===== src/rtl/candy_match_engine.sv =====
// rtl/candy_match_engine.sv - match/clear/gravity/refill engine for the candy board
//
// Purpose:
//   Scans the board for every horizontal and vertical run of >= MIN_RUN equal
//   colours, clears the marked cells, compacts each column downward and refills
//   the vacated top cells from RandColor. One pass per Start by default.
//   Optional feature macro: CANDY_CASCADE_EN -- repeat passes until a pass
//   clears nothing or MAX_PASSES passes have cleared cells.
//
// Ports:
//   Clk, Reset               clock; synchronous active-high reset
//   Enable                   0 freezes the FSM and all counters, WrEn forced low
//   Start                    one-cycle request, sampled only in IDLE
//   RdX, RdY / RdColor       board read address / combinational read data
//   WrEn, WrX, WrY, WrColor  board write port, at most one write per cycle
//   RandColor                refill colour, sampled in each FILL cycle
//   Busy                     high from the cycle after Start until Done
//   Done                     one-cycle pulse, board is final
//   Cleared                  cells cleared since last Start (saturating)
//   Passes                   passes that cleared at least one cell (saturating)

module candy_match_engine #(
   parameter int COLS       = 8,
   parameter int ROWS       = 8,
   parameter int CW         = 3,
   parameter int MIN_RUN    = 3,
   parameter int MAX_PASSES = 8,
   localparam int XW = (COLS > 1) ? $clog2(COLS) : 1,
   localparam int YW = (ROWS > 1) ? $clog2(ROWS) : 1
) (
   input  logic          Clk,
   input  logic          Reset,
   input  logic          Enable,
   input  logic          Start,
   output logic [XW-1:0] RdX,
   output logic [YW-1:0] RdY,
   input  logic [CW-1:0] RdColor,
   output logic          WrEn,
   output logic [XW-1:0] WrX,
   output logic [YW-1:0] WrY,
   output logic [CW-1:0] WrColor,
   input  logic [CW-1:0] RandColor,
   output logic          Busy,
   output logic          Done,
   output logic [15:0]   Cleared,
   output logic [3:0]    Passes
);

   localparam int LMAX = (COLS > ROWS) ? COLS : ROWS;
   localparam int LW   = $clog2(LMAX + 1);
   localparam logic [XW-1:0] X_LAST = XW'(COLS - 1);
   localparam logic [YW-1:0] Y_LAST = YW'(ROWS - 1);
   localparam logic [3:0]    PASS_LIMIT = (MAX_PASSES > 15) ? 4'd15 : 4'(MAX_PASSES);

`ifdef CANDY_CASCADE_EN
   localparam bit CASCADE = 1'b1;
`else
   localparam bit CASCADE = 1'b0;
`endif

   typedef enum logic [2:0] {
      S_IDLE,
      S_SCAN_R,
      S_SCAN_C,
      S_CHECK,
      S_GRAV,
      S_FILL,
      S_DONE
   } state_t;

   state_t state, state_nx, col_next;

   logic [XW-1:0]                x;
   logic [YW-1:0]                y;
   logic [YW-1:0]                rp;
   logic [YW-1:0]                wp;
   logic [CW-1:0]                run_color;
   logic [LW-1:0]                run_len;
   logic [ROWS-1:0][COLS-1:0]    marks;

   int            scan_pos;
   int            scan_last;
   int            eval_end;
   logic          same;
   logic [LW-1:0] eval_len;
   logic          run_hit;
   logic          col_marked;
   logic          col_adv;
   logic          rescan;
   logic [15:0]   mark_cnt;
   logic [16:0]   cleared_sum;

   // Run tracking shared by both scan directions. A run is evaluated on the
   // cycle that ends it: a colour change closes the previous run (ending one
   // cell back), the last cell of the line closes the run including itself.
   always_comb begin
      scan_pos  = (state == S_SCAN_C) ? int'(y) : int'(x);
      scan_last = (state == S_SCAN_C) ? ROWS - 1 : COLS - 1;
      same      = (scan_pos != 0) && (RdColor == run_color);
      eval_len  = same ? run_len + LW'(1) : run_len;
      eval_end  = same ? scan_pos : scan_pos - 1;
      run_hit   = ((state == S_SCAN_R) || (state == S_SCAN_C)) &&
                  (scan_pos != 0) && (!same || (scan_pos == scan_last)) &&
                  (eval_len >= LW'(MIN_RUN));
   end

   always_comb begin
      col_marked = 1'b0;
      for (int r = 0; r < ROWS; r++) col_marked = col_marked | marks[r][x];
   end

   always_comb begin
      mark_cnt = '0;
      for (int r = 0; r < ROWS; r++)
         for (int c = 0; c < COLS; c++)
            mark_cnt = mark_cnt + 16'(marks[r][c]);
   end

   assign cleared_sum = {1'b0, Cleared} + {1'b0, mark_cnt};

   // Column finished: either an unmarked column (single GRAV cycle) or the
   // FILL cycle that wrote row 0.
   assign col_adv  = ((state == S_GRAV) && !col_marked) || ((state == S_FILL) && (wp == '0));
   assign rescan   = CASCADE && (Passes < PASS_LIMIT);
   assign col_next = (x != X_LAST) ? S_GRAV : (rescan ? S_SCAN_R : S_DONE);

   always_ff @(posedge Clk) begin
      if (Reset)       state <= S_IDLE;
      else if (Enable) state <= state_nx;
   end

   always_comb begin
      state_nx = state;
      Busy     = 1'b0;
      Done     = 1'b0;
      WrEn     = 1'b0;
      RdX      = '0;
      RdY      = '0;
      WrX      = '0;
      WrY      = '0;
      WrColor  = '0;
      case (state)
         S_IDLE: begin
            if (Start) state_nx = S_SCAN_R;
         end
         S_SCAN_R: begin
            Busy = 1'b1;
            RdX  = x;
            RdY  = y;
            if ((x == X_LAST) && (y == Y_LAST)) state_nx = S_SCAN_C;
         end
         S_SCAN_C: begin
            Busy = 1'b1;
            RdX  = x;
            RdY  = y;
            if ((x == X_LAST) && (y == Y_LAST)) state_nx = S_CHECK;
         end
         S_CHECK: begin
            Busy     = 1'b1;
            state_nx = (marks == '0) ? S_DONE : S_GRAV;
         end
         S_GRAV: begin
            Busy = 1'b1;
            RdX  = x;
            RdY  = rp;
            if (!col_marked) begin
               state_nx = col_next;
            end else begin
               // wp never passes below rp, so the cell read here is still original
               if (!marks[rp][x]) begin
                  WrEn    = Enable;
                  WrX     = x;
                  WrY     = wp;
                  WrColor = RdColor;
               end
               if (rp == '0) state_nx = S_FILL;
            end
         end
         S_FILL: begin
            Busy    = 1'b1;
            WrEn    = Enable;
            WrX     = x;
            WrY     = wp;
            WrColor = RandColor;
            if (wp == '0) state_nx = col_next;
         end
         S_DONE: begin
            Done     = 1'b1;
            state_nx = S_IDLE;
         end
         default: state_nx = S_IDLE;
      endcase
   end

   always_ff @(posedge Clk) begin
      if (Reset) begin
         x         <= '0;
         y         <= '0;
         rp        <= '0;
         wp        <= '0;
         run_color <= '0;
         run_len   <= '0;
         marks     <= '0;
         Cleared   <= '0;
         Passes    <= '0;
      end else if (Enable) begin
         case (state)
            S_IDLE: begin
               if (Start) begin
                  Cleared <= '0;
                  Passes  <= '0;
                  marks   <= '0;
                  x       <= '0;
                  y       <= '0;
               end
            end
            S_SCAN_R, S_SCAN_C: begin
               if (same) begin
                  run_len <= run_len + LW'(1);
               end else begin
                  run_color <= RdColor;
                  run_len   <= LW'(1);
               end
               if (run_hit) begin
                  if (state == S_SCAN_R) begin
                     for (int j = 0; j < COLS; j++)
                        if ((j <= eval_end) && (j > eval_end - int'(eval_len)))
                           marks[y][j] <= 1'b1;
                  end else begin
                     for (int j = 0; j < ROWS; j++)
                        if ((j <= eval_end) && (j > eval_end - int'(eval_len)))
                           marks[j][x] <= 1'b1;
                  end
               end
               if (state == S_SCAN_R) begin
                  if (x == X_LAST) begin
                     x <= '0;
                     y <= (y == Y_LAST) ? '0 : y + 1'b1;
                  end else begin
                     x <= x + 1'b1;
                  end
               end else begin
                  if (y == Y_LAST) begin
                     y <= '0;
                     x <= (x == X_LAST) ? '0 : x + 1'b1;
                  end else begin
                     y <= y + 1'b1;
                  end
               end
            end
            S_CHECK: begin
               if (marks != '0) begin
                  Cleared <= cleared_sum[16] ? 16'hFFFF : cleared_sum[15:0];
                  Passes  <= (Passes == 4'hF) ? Passes : Passes + 4'd1;
                  x       <= '0;
                  rp      <= Y_LAST;
                  wp      <= Y_LAST;
               end
            end
            S_GRAV: begin
               if (col_marked) begin
                  if (!marks[rp][x]) wp <= wp - 1'b1;
                  rp <= rp - 1'b1;
               end
            end
            S_FILL: begin
               if (wp != '0) wp <= wp - 1'b1;
            end
            default: ;
         endcase
         if (col_adv) begin
            if (x == X_LAST) begin
               marks <= '0;
               x     <= '0;
               y     <= '0;
            end else begin
               x  <= x + 1'b1;
               rp <= Y_LAST;
               wp <= Y_LAST;
            end
         end
      end
   end

endmodule

===== config.mk =====
export PLATFORM = asap7
export DESIGN_NAME = candy_match_engine
export DESIGN_NICKNAME = d
export VERILOG_FILES = /design/src/rtl/candy_match_engine.sv
export SDC_FILE = /design/constraint.sdc
export NUM_CORES = 1
export LEC_CHECK = 0
export BUFFER_PORTS_ARGS = -buffer_cell BUFx2_ASAP7_75t_R
export CAP_MARGIN = 20
export CORE_ASPECT_RATIO = 2
export CORE_MARGIN = 1.2
export CORE_UTILIZATION = 60
export CORNER = BC
export CTS_CLUSTER_DIAMETER = 10
export DETAILED_ROUTE_END_ITERATION = 12
export PLACE_DENSITY = 0.8
export SYNTH_ARGS = -nofsm -noshare
export SYNTH_HDL_FRONTEND = slang
export SYNTH_SLANG_ARGS = --single-unit

===== constraint.sdc =====
# times in ps, capacitances in fF
create_clock -name Clk -period 890 [get_ports Clk]
set_clock_uncertainty 15 [all_clocks]
set_input_delay 89 -clock Clk [delete_from_list [all_inputs] [get_ports Clk]]
set_output_delay 89 -clock Clk [all_outputs]
set_load 0.5 [all_outputs]

# Word-level counts from Yosys, hierarchy flattened
# Index checks and enable logic that the tools add are counted.
# word_totals
regBits,106
inputBits,10
output_inout_bits,38
wordCells,355
# classes
n_addsub,72
order_cmp,22
eq_ne,22
mux,158
bitwise,24
n_reduce_logical,40
# ops
cell,n
64-bit two-way mux,48
16-bit by 1-bit adder with 16-bit output,48
64-bit bitwise OR,8
8-bit demux with 3-bit select,8
"4-bit by 32-bit > comparator with 1-bit output, first input constant",4
"4-bit by 32-bit <= comparator with 1-bit output, first input constant",4
64-bit one-hot mux with 2 select lines,1
3-bit two-way mux,37
8-bit two-way mux,10
"3-bit by 32-bit > comparator with 1-bit output, first input constant",2
"3-bit by 32-bit <= comparator with 1-bit output, first input constant",2
64-bit zero test,1
8-bit bitwise OR,8
64-bit nonzero test,1
16-bit two-way mux,3
3-bit one-hot mux with 2 select lines,6
"1-bit by 32-bit > comparator with 1-bit output, first input constant",1
"2-bit by 32-bit > comparator with 1-bit output, first input constant",1
"1-bit by 32-bit <= comparator with 1-bit output, first input constant",1
"2-bit by 32-bit <= comparator with 1-bit output, first input constant",1
32-bit two-way mux,1
16-bit one-hot mux with 2 select lines,1
32-bit nonzero test,1
32-bit by 5-bit subtractor with 32-bit output,1
other kinds (63),139

# Logic depth before layout (Yosys ltp)
# Gate-level depths: netlist of the first run.
# depth
ltp_word,67
mapped_depth,27
depth_no_buf,26

# Worst setup path after synthesis of the first run
# No wires, ideal clock.
# synth_timing
path_type,register to register
startpoint,register marks[0] (netlist bit)
endpoint,register Cleared[13]
setup_time_ps,10.3
t_arrival_ps,720.2
required_time_ps,864.7
setup_slack_ps,144.5
path_stages_with_launch,26
path_cell_list,DFFHQNx1 > INVx1 > FAx1 > FAx1 > INVx1 > FAx1 > INVx1 > FAx1 > INVx1 > FAx1 > INVx1 > FAx1 > INVx1 > FAx1 > FAx1 > INVx1 > FAx1 > MAJx2 > AO21x1 > OA211x2 > OAI22x1 > AND3x1 > AOI221x1 > OR2x2 > OA211x2 > OR4x1
# synth_via
elab_chain_len,67
elab_cells_between_ends,70
cone_classes,64 x add/sub; 1 x eq/ne; 3 x mux; 2 x reduce/logical
# synth_lines
element,line,text
from (decl),79,logic [ROWS-1:0][COLS-1:0] marks;
from (signal assigned),203,marks <= '0;
from (signal assigned),212,marks <= '0;
"from (signal, indexed assignment)",228,marks[y][j] <= 1'b1;
1-bit by 1-bit adder with 2-bit output,116,mark_cnt = mark_cnt + 16'(marks[r][c]);
2-bit by 1-bit adder with 3-bit output,116,
3-bit by 1-bit adder with 4-bit output,116,
4-bit by 1-bit adder with 5-bit output,116,
5-bit by 1-bit adder with 6-bit output,116,
6-bit by 1-bit adder with 7-bit output,116,
7-bit by 1-bit adder with 8-bit output,116,
8-bit by 1-bit adder with 9-bit output,116,
[4 not listed],-,
13-bit by 1-bit adder with 14-bit output,116,
14-bit by 1-bit adder with 15-bit output,116,
15-bit by 1-bit adder with 16-bit output,116,
16-bit by 1-bit adder with 16-bit output (48 in a row),116,
16-bit by 16-bit adder with 17-bit output,119,"assign cleared_sum = {1'b0, Cleared} + {1'b0, mark_cnt};"
16-bit two-way mux,253,Cleared <= cleared_sum[16] ? 16'hFFFF : cleared_sum[15:0];
16-bit two-way mux,252,if (marks != '0) begin
16-bit one-hot mux with 2 select lines,207,case (state)
to (signal assigned),253,
to (decl),45,"output logic [15:0] Cleared,"
# Several ways; a longest one is shown, not always the timed one. The select of a mux whose other input is x is not followed.
# A chain may end at the register's enable or synchronous reset.

# Worst setup path in the final report of the first run
# layout_timing
startpoint,register marks[0] (netlist bit)
endpoint,register Cleared[2]
# Same word-level chain as after synthesis.

==> results of run 1 <==
[per-stage QoR]
step / utilization [%] / std cells / power, mW / hold WS (ps)
2_1_floorplan: - / 1207 / 0.636 / 22.3
3_3_place_gp: 62.2 / 1331 / 0.679 / 23.1
3_5_place_dp: 62.2 / 1331 / 0.682 / 24.9
4_1_cts: 63.4 / 1347 / 0.815 / 25.2
5_1_grt: 63.4 / 1347 / 0.841 / 26.0
6_report: 63.4 / 1347 / 0.826 / 24.7
[cell usage in the layout (no fill, tap or decap), types with 4 or more instances in the layout]
cell / n
OR5x1: 6
AO31x2: 4
INVx1: 171
AO221x1: 7
OR2x2: 19
AND3x1: 64
OAI22x1: 10
NOR2x1: 41
OR4x1: 13
DFFHQNx1: 105
OR3x1: 64
AO22x1: 7
BUFx8: 9
FAx1: 59
AOI211x1: 17
AO32x1: 53
OA31x2: 4
OA211x2: 60
OA21x2: 54
AND5x1: 7
AOI22x1: 18
OAI21x1: 18
AOI21x1: 18
NOR3x1: 6
XNOR2x2: 25
AND2x2: 63
XOR2x2: 5
NAND2x1: 79
BUFx2: 47
MAJx2: 5
AND4x1: 19
AO21x1: 83
[worst max-delay path, cell delays in order (launching register included)]
cell	delay [ps]
DFFHQNx1	45
INVx1	17
FAx1	68
FAx1	39
INVx1	15
FAx1	39
INVx1	15
FAx1	41
INVx1	16
FAx1	38
INVx1	16
FAx1	42
INVx1	14
FAx1	43
FAx1	53
INVx1	14
FAx1	24
FAx1	31
INVx1	12
MAJx2	22
MAJx2	22
MAJx2	20
AND3x1	20
OAI21x1	22
NAND2x1	29
AO21x1	27
AOI21x1	8
[worst paths after layout]
check	start	to	slack [ps]
worst max register to register	marks[0]	Cleared[2]	104
worst min register to register	Cleared[15]	Cleared[15]	25
worst min-delay path	Cleared[15]	Cleared[15]	25
worst max-delay path	marks[0]	Cleared[2]	104
[report_power, final]
group          total, mW  internal (mW)  switching (mW)
sequential         0.244          0.200          0.0441
clock              0.140         0.0610          0.0792
combinational      0.442          0.185           0.257
total              0.826          0.446           0.380
[layer usage]
layer | up-vias | track usage, % | share of wire (%)
M7 | - | 1.92 | 1.5
M6 | 30 | 0.0582 | 0.27
M5 | 29 | 10.0 | 11
M4 | 285 | 3.15 | 10
M3 | 1032 | 33.8 | 53
M2 | 6268 | 24.1 | 24
M1 | 4093 | - | -
[flip-flops by register name, indices dropped and copies added, names as in the netlist, 4 cells and up]
name,count
marks,64
Cleared,16
Passes,4
run_len,4
[cell type report]
class / instances / share of cell area [%]
multi-input combinational: 847 / 66.2
sequential: 106 / 21.2
inverter: 172 / 5.16
tap: 158 / 3.16
timing repair buffer: 48 / 2.41
clock buffer: 10 / 1.24
clock inverter: 6 / 0.659
[kinds of logic after synthesis]
family,count (synthesis),share of synthesized area (%)
AND/OR/NAND/NOR,388,25.5
AO/OA/AOI/OAI,365,30.4
buffers and inverters,254,9.79
flip-flops,106,21.9
adder cells (fa/ha/maj),64,8.98
XOR/XNOR,30,3.40
==> impl_metrics.csv, run 1 <==
group,metric,value,unit
placed_design,dpl.hpwl,3120,um
route,drt_iter0_markers,310,
clock_tree,path_clk_slew,18,ps
power_and_ir_drop,total_leakage_power,99.2,nW
layout,n_fill_cell,1319,
floorplanning,initial_core_util,61.4,%
layout,syn_to_final_growth,3.25,%
route,m2_length,969,um
route,route.detailed.drc,0,
global_routing,grt_max_degree,64,
placed_design,dpl_worst_slack,101,ps
worst_setup_path,cp.arrival,805,ps
synthesis,synthTopCellsByArea,"DFFHQNx1 22%, FAx1 8.5%, INVx1 5.3%",
worst_setup_path,crit_fanout,11,
clock_tree,cts_sinks,106,
worst_setup_path,crit_type,"reg -> reg",
sta,period_share,88.4,%
floorplanning,rows,79,
synthesis,ys_types,46,
sta,relSlewSlack,19.7,%
power_and_ir_drop,vdd_drop_max,2.87,mV
layout,n_antenna_cell,0,
clock_tree,clockBufferDepth,2,
clock_tree,clk_latency,48,ps
worst_setup_path,reg2reg_depth,26,
synthesis,synth_top_area_cell,"DFFHQNx1",
clock_tree,cts_root_buf,"BUFx8",
floorplanning,io_pins,48,
route,wl_per_cell,3.00,um
synthesis,ys_top_cells_by_count,"171 x INVx1, 106 x DFFHQNx1, 83 x AO21x1, 79 x NAND2x1, 69 x BUFx2",
layout,multi_input_area,96.7,um2
synthesis,ys_ff_latch,106,
worst_setup_path,critPathCaptureType,"register",
sta,hold_viol,0,
clock_tree,cts_resized,0,
synthesis,syn_avg_cell_area,0.117,um2
floorplanning,die_y,24.1,um
floorplanning,dieWidth,13.3,um
sta,maxClockFrequency,1270,MHz
clock_tree,cts_hold_buf,0,
layout,ff_latch_area,30.9,um2
worst_setup_path,cp-start-kind,"register",
global_routing,grt_pass1_vias,11000,
power_and_ir_drop,power_density,5660,mW/mm2
sta,setup-violations-final,0,
sta,setup_ws,104,ps
sta,drv_slew,0,
layout,design_area,146,um2
synthesis,ys_async_sr_fraction,0,%
route,wl_m4,419,um
placed_design,io_buffers,47,
run,drv_cap,0,
global_routing,grt_usage,14.9,%
clock_tree,numCtsBuffers,9,
clock_tree,cts_setup_buffers,0,
layout,drive_above_1_share,26.7,%
worst_hold_path,whs_path_depth,1,
floorplanning,core_area,230,um2
synthesis,synth_ff_type,"DFFHQNx1",
synthesis,synth_cells,1207,
global_routing,grt-ovfl-total,0,
synthesis,syn_area,141,um2
worst_hold_path,hp-class,"reg -> reg",
outcome,status,"finished, final reports clean",
route,num_vias,11700,
clock_tree,htreeDepth,3,
synthesis,yosysWarnings,1,
placed_design,dpl_cell_area,143,um2
floorplanning,die_area,320,um2
sta,tns,0,ps
synthesis,yosys.area.top_type_share,21.9,%
global_routing,grt_pass1_wl,5960,um
worst_setup_path,cp.required,908,ps
placed_design,gp_congestion,0.719,
layout,final_nets,1253,
synthesis,syn-num-nets,1276,
route,ant_nets,0,
synthesis,yosysSeqAreaShare,21.9,%
synthesis,synth.most_common_cell,"INVx1",
route,wirelength,4040,um
sta,rsz0062_at_grt,"false",
route,first_pass_iters,4,
sta,worstMarginPinSlew,257,ps
sta,final.min_clock_period,786,ps
route,dr_wl_m3,2140,um
clock_tree,cts_tree,"built",
route,via_per_inst,8.71,
Power figures use the tool's default switching activity.
==> run 2, diff against run 1 <==
--- a/config.mk
+++ b/config.mk
@@ -5,7 +5,7 @@
 export SDC_FILE = /design/constraint.sdc
 export NUM_CORES = 1
 export LEC_CHECK = 0
-export BUFFER_PORTS_ARGS = -buffer_cell BUFx2_ASAP7_75t_R
+export BUFFER_PORTS_ARGS = -buffer_cell BUFx4_ASAP7_75t_R
 export CAP_MARGIN = 20
 export CORE_ASPECT_RATIO = 2
 export CORE_MARGIN = 1.2
==> run 2 against run 1 <==
  * Wire length is 1.8% higher
  * Worst hold slack better by 0.74 ps
  * Register-to-register slack worse by 13 ps
  * Final cell count hardly changed
  * Count of clock-buffer cells in the layout is 3 higher
  * Sequential power hardly changed
  * Sequential cell count stayed put
  * Largest cell class unchanged
==> impl_metrics.csv, run 2 (synthesis gave the netlist of run 1 again) <==
group,metric,value,unit
worst_setup_path,critPathCaptureType,"register",
layout,largest_reg_flops,64,
layout,design_area,149,um2
clock_tree,cts_setup_buffers,0,
layout,final_nets,1254,
route,route.detailed.drc,0,
power_and_ir_drop,sequentialPowerShare,27.8,%
sta,hold_viol,0,
layout,n_antenna_cell,0,
sta,period_share,89.8,%
route,ant_nets,0,
run,drv_cap,0,
power_and_ir_drop,p_comb_share,52.0,%
sta,setup-violations-final,0,
power_and_ir_drop,internal_power,0.486,mW
sta,tns,0,ps
floorplanning,die_area,320,um2
clock_tree,numCtsBuffers,9,
route,wirelength,4110,um
sta,final.min_clock_period,799,ps
placed_design,gp_congestion,0.718,
power_and_ir_drop,p_clk_share,20.2,%
clock_tree,path_clk_slew,18,ps
power_and_ir_drop,total_leakage_power,102,nW
sta,rsz0062_at_grt,"false",
sta,hold_ws,25.4,ps
route,drt_iter0_markers,381,
clock_tree,cts_root_buf,"BUFx8",
power_and_ir_drop,swShare,43.8,%
layout,largest-register,"marks",
sta,relSlewSlack,20.9,%
power_and_ir_drop,totalPowerFinal,0.865,mW
worst_setup_path,cp.arrival,816,ps
floorplanning,initial_core_util,61.4,%
route,wl_per_cell,3.05,um
clock_tree,cts_resized,0,
clock_tree,cts_hold_buf,0,
placed_design,dpl.hpwl,3160,um
route,num_vias,12000,
layout,multi_input_area,96.7,um2
global_routing,grt_pass1_wl,6000,um
worst_setup_path,cp.required,907,ps
layout,ff_latch_area,30.9,um2
global_routing,grt_usage,15.1,%
placed_design,dpl_cell_area,145,um2
worst_setup_path,cp-start-kind,"register",
power_and_ir_drop,power_density,5810,mW/mm2
clock_tree,cts_tree,"built",
clock_tree,clk_latency,47,ps
clock_tree,htreeDepth,3,
power_and_ir_drop,vdd_drop_max,3.75,mV
layout,drive_above_1_share,26.8,%
floorplanning,dieWidth,13.3,um
global_routing,grt_pass1_vias,10800,
layout,n_fill_cell,1288,
route,via_per_inst,8.89,
global_routing,grt_max_degree,64,
layout,reg_top3,"marks (64), Cleared (16)",
outcome,status,"finished, final reports clean",
floorplanning,core_area,230,um2
floorplanning,io_pins,48,
floorplanning,rows,79,
floorplanning,die_y,24.1,um
placed_design,io_buffers,47,
worst_setup_path,crit_fanout,11,
route,first_pass_iters,4,
layout,mostFrequentLayoutCell,"INVx1",
clock_tree,clockBufferDepth,2,
power_and_ir_drop,power.switching,0.379,mW
sta,drv_slew,0,
layout,syn_to_final_growth,5.17,%
clock_tree,cts_sinks,106,
global_routing,grt-ovfl-total,0,
layout,mostFrequentLayoutCells,"171 x INVx1, 105 x DFFHQNx1, 83 x AO21x1",
worst_setup_path,crit_type,"reg -> reg",
sta,worstMarginPinSlew,253,ps
worst_hold_path,hp-class,"reg -> reg",
sta,maxClockFrequency,1250,MHz
[run 2: cell count changes in the layout (fill, tap and decap cells not counted)]
cell and change:
BUFx4 +47, INVx8 -2, CKINVDCx10 -1, CKINVDCx6p67 +2, BUFx24 +3, BUFx4f +1, INVx5 -2, BUFx2 -47
CKINVDCx8 +1, BUFx12 -1, INVx6 -1, BUFx3 +1
[run 2: area by class of cell]
class | count | share of cell area (%)
tap | 158 | 3.10
inverter | 172 | 5.07
clock buffer | 13 | 2.02
clock inverter | 3 | 0.686
multi-input combinational | 847 | 65.0
sequential | 106 | 20.8
timing repair buffer | 49 | 3.34
[run 2: worst paths after layout]
kind | cells past startpoint | from | end | slack [ps]
min | 1 | Cleared[15] | Cleared[15] | 25
max | 26 | marks[0] | Cleared[8] | 91
min reg2reg | 1 | Cleared[15] | Cleared[15] | 25
max reg2reg | 26 | marks[0] | Cleared[8] | 91
[run 2: through the flow]
stage                     util, %  cells  setup slack [ps]
final                        64.6   1348              91.0
after global routing         64.6   1348              67.4
after CTS                    64.6   1348              98.0
after detailed placement     62.8   1332              95.9
after global placement       62.8   1332               111
after floorplan                 -   1207               145
[run 2: worst max-delay path: stages, from the launching register on]
cell and delay (ps):
DFFHQNx1 45, INVx1 18, FAx1 69, FAx1 41
INVx1 16, FAx1 39, INVx1 15, FAx1 42
INVx1 16, FAx1 40, INVx1 15, FAx1 41
INVx1 14, FAx1 43, FAx1 54, INVx1 14
FAx1 24, FAx1 31, INVx1 12, MAJx2 22
MAJx2 22, MAJx2 20, AND3x1 20, OAI21x1 23
NAND2x1 31, AND2x2 27, AOI211x1 11
[run 2: power by group through the flow]
stage	clock (mW)	combinational, mW	sequential (mW)
5_1_grt	0.177	0.459	0.241
2_1_floorplan	0	0.421	0.215
3_3_place_gp	0	0.436	0.246
4_1_cts	0.172	0.440	0.240
6_report	0.174	0.450	0.241
3_5_place_dp	0	0.439	0.246
[run 2: per-layer routing]
metal  routed length, um  track usage [%]  vias up
M1                     -                -     4096
M2                   992             24.3     6508
M3                  2270             35.5     1087
M4                   421             2.82      253
M5                   368             8.97       22
M6                     5            0.116       16
M7                    52             1.67        -
==> run 3, diff against run 2 <==
--- a/config.mk
+++ b/config.mk
@@ -13,7 +13,7 @@
 export CORNER = BC
 export CTS_CLUSTER_DIAMETER = 10
 export DETAILED_ROUTE_END_ITERATION = 12
-export PLACE_DENSITY = 0.8
+export PLACE_DENSITY = 0.88
 export SYNTH_ARGS = -nofsm -noshare
 export SYNTH_HDL_FRONTEND = slang
 export SYNTH_SLANG_ARGS = --single-unit
==> run 3 against run 2 <==
  * Global-route usage down 0.39 points
  * Critical path depth down 2
  * Sequential share of layout area up 0.20 points
  * Clock power down 23%
  * Wire length down 2.7%
  * Worst setup slack better by 2.1 ps
  * Count of clock-buffer cells in the layout unchanged
  * Critical path type unchanged
  * Largest cell class unchanged
==> impl_metrics.csv, run 3 (synthesis gave the netlist of run 1 again) <==
group,metric,value,unit
worst_setup_path,crit_top_cell,"FAx1",
global_routing,grt_pass1_vias,10900,
floorplanning,rows,79,
layout,reg_top3,"marks (64), Cleared (16)",
worst_hold_path,hp-start,"Cleared[15]",
run,drv_cap,0,
worst_setup_path,r2r-end,"Cleared[8]",
clock_tree,clockBufferDepth,2,
floorplanning,dieWidth,13.3,um
layout,n_antenna_cell,0,
global_routing,grt_max_degree,64,
layout,mostFrequentLayoutCell,"INVx1",
worst_setup_path,crit_type,"reg -> reg",
worst_setup_path,slowest_stage,"FAx1",
worst_setup_path,crit_path_start,"marks[36]",
route,route.detailed.drc,0,
worst_setup_path,crit_end,"Cleared[8]",
worst_setup_path,worst-path-stages,24,
global_routing,grt-ovfl-total,0,
layout,largest-register,"marks",
clock_tree,cts_resized,0,
route,num_vias,11900,
worst_setup_path,worstPathCellList,"INVx1 > FAx1 > FAx1 > FAx1 > FAx1 > INVx1 > FAx1 > INVx1 > FAx1 > INVx1 > FAx1 > FAx1 > INVx1 > FAx1 > FAx1 > INVx1 > MAJx2 > MAJx2 > MAJx2 > AND3x1 > OAI21x1 > NAND2x1 > AND2x2 > AOI211x1",
worst_setup_path,critPathMaxStageDelay,59,ps
global_routing,grt_usage,14.7,%
floorplanning,die_area,320,um2
worst_setup_path,critPathCaptureType,"register",
sta,hold_ws,24.0,ps
sta,maxClockFrequency,1250,MHz
worst_setup_path,cp.arrival,816,ps
sta,period_share,89.5,%
power_and_ir_drop,power_density,5580,mW/mm2
floorplanning,core_area,230,um2
sta,relSlewSlack,26.3,%
worst_setup_path,r2r_slack,93,ps
floorplanning,die_y,24.1,um
sta,tns,0,ps
route,wl_m4,467,um
clock_tree,cts_hold_buf,0,
layout,largest_reg_flops,64,
route,via_per_inst,8.83,
sta,rsz0062_at_grt,"false",
route,ant_nets,0,
placed_design,gp_congestion,0.761,
route,wl_per_cell,2.97,um
route,m2_length,882,um
global_routing,grt_pass1_wl,5890,um
route,wirelength,4000,um
clock_tree,cts_sinks,106,
sta,drv_slew,0,
outcome,status,"finished, final reports clean",
clock_tree,htreeDepth,3,
sta,final.min_clock_period,797,ps
sta,hold_viol,0,
worst_setup_path,crit_fanout,11,
placed_design,dpl.hpwl,3100,um
worst_setup_path,reg2reg_depth,24,
clock_tree,cts_tree,"built",
layout,final_nets,1253,
route,drt_iter0_markers,275,
clock_tree,clk_latency,47,ps
clock_tree,numCtsBuffers,9,
worst_hold_path,hp-class,"reg -> reg",
sta,worstMarginPinSlew,236,ps
floorplanning,initial_core_util,61.4,%
worst_setup_path,critPathBufInv,6,
route,first_pass_iters,5,
clock_tree,cts_root_buf,"BUFx8",
layout,mostFrequentLayoutCells,"171 x INVx1, 105 x DFFHQNx1, 83 x AO21x1",
clock_tree,cts_setup_buffers,0,
route,dr_wl_m3,2100,um
power_and_ir_drop,total_leakage_power,101,nW
power_and_ir_drop,vdd_drop_max,2.85,mV
worst_setup_path,cp.required,909,ps
worst_setup_path,crit_family,"adder cells",
layout,syn_to_final_growth,4.16,%
layout,drive_above_1_share,26.7,%
worst_setup_path,cp-start-kind,"register",
placed_design,io_buffers,47,
layout,fin_util,63.9,%
floorplanning,io_pins,48,
clock_tree,path_clk_slew,16,ps
sta,setup-violations-final,0,
worst_setup_path,reg2reg_from,"marks[36]",
## run 3: changes by cell type in the layout (fill, tap and decap cells not counted), sizes merged
cell,delta
CKINVDC,-2
BUF,-1
INV,+2
## run 3: area by class of cell
cell class              count  area [um2]
inverters                 172        7.54
repair buffers             48        4.88
clock inverters             3       0.569
fillers                  1187        83.1
flip-flops and latches    106        30.9
multi-input cells         847        96.7
clock buffers              13        2.11
well taps                 158        4.61
## run 3: metal layers
layer	vias to the layer above	GRT usage (%)	share of wire (%)
M7	-	2.51	2.0
M6	20	0.155	0.28
M5	31	10.3	11
M4	354	2.53	12
M3	1297	33.4	53
M2	6105	23.3	22
M1	4093	-	-
## run 3: worst min-delay path by stage
| stage | endpoint | slack, ps | cells past startpoint |
|---|---|---|---|
| after floorplan | Cleared[15] | 22 | 1 |
| after global placement | Cleared[15] | 23 | 1 |
| after detailed placement | Cleared[15] | 24 | 1 |
| after CTS | Cleared[15] | 24 | 1 |
| after global routing | Cleared[15] | 26 | 1 |
| final | Cleared[15] | 24 | 1 |
## run 3: where the power goes
part / leakage, nW / switching (mW) / internal (mW)
Clock: 2.11 / 0.0707 / 0.0635
Combinational: 81.1 / 0.256 / 0.187
Sequential: 17.5 / 0.0440 / 0.200
## run 3: worst register-to-register path, stage by stage (launching register included)
cell      delay [ps]
DFFHQNx1          51
INVx1             18
FAx1              55
FAx1              59
FAx1              55
FAx1              52
INVx1             14
FAx1              37
INVx1             15
FAx1              41
INVx1             14
FAx1              44
FAx1              55
INVx1             14
FAx1              26
FAx1              31
INVx1             12
MAJx2             22
MAJx2             22
MAJx2             20
AND3x1            20
OAI21x1           22
NAND2x1           31
AND2x2            28
AOI211x1          11
## run 3: through the flow
stage                     instances  power, mW  instance area (um2)  setup slack [ps]
after CTS                      1347      0.811                  147              98.1
after floorplan                1207      0.636                  141               145
after global placement         1331      0.680                  145               114
after global routing           1347      0.835                  147              67.8
after detailed placement       1331      0.684                  145              94.7
final                          1347      0.822                  147              93.0
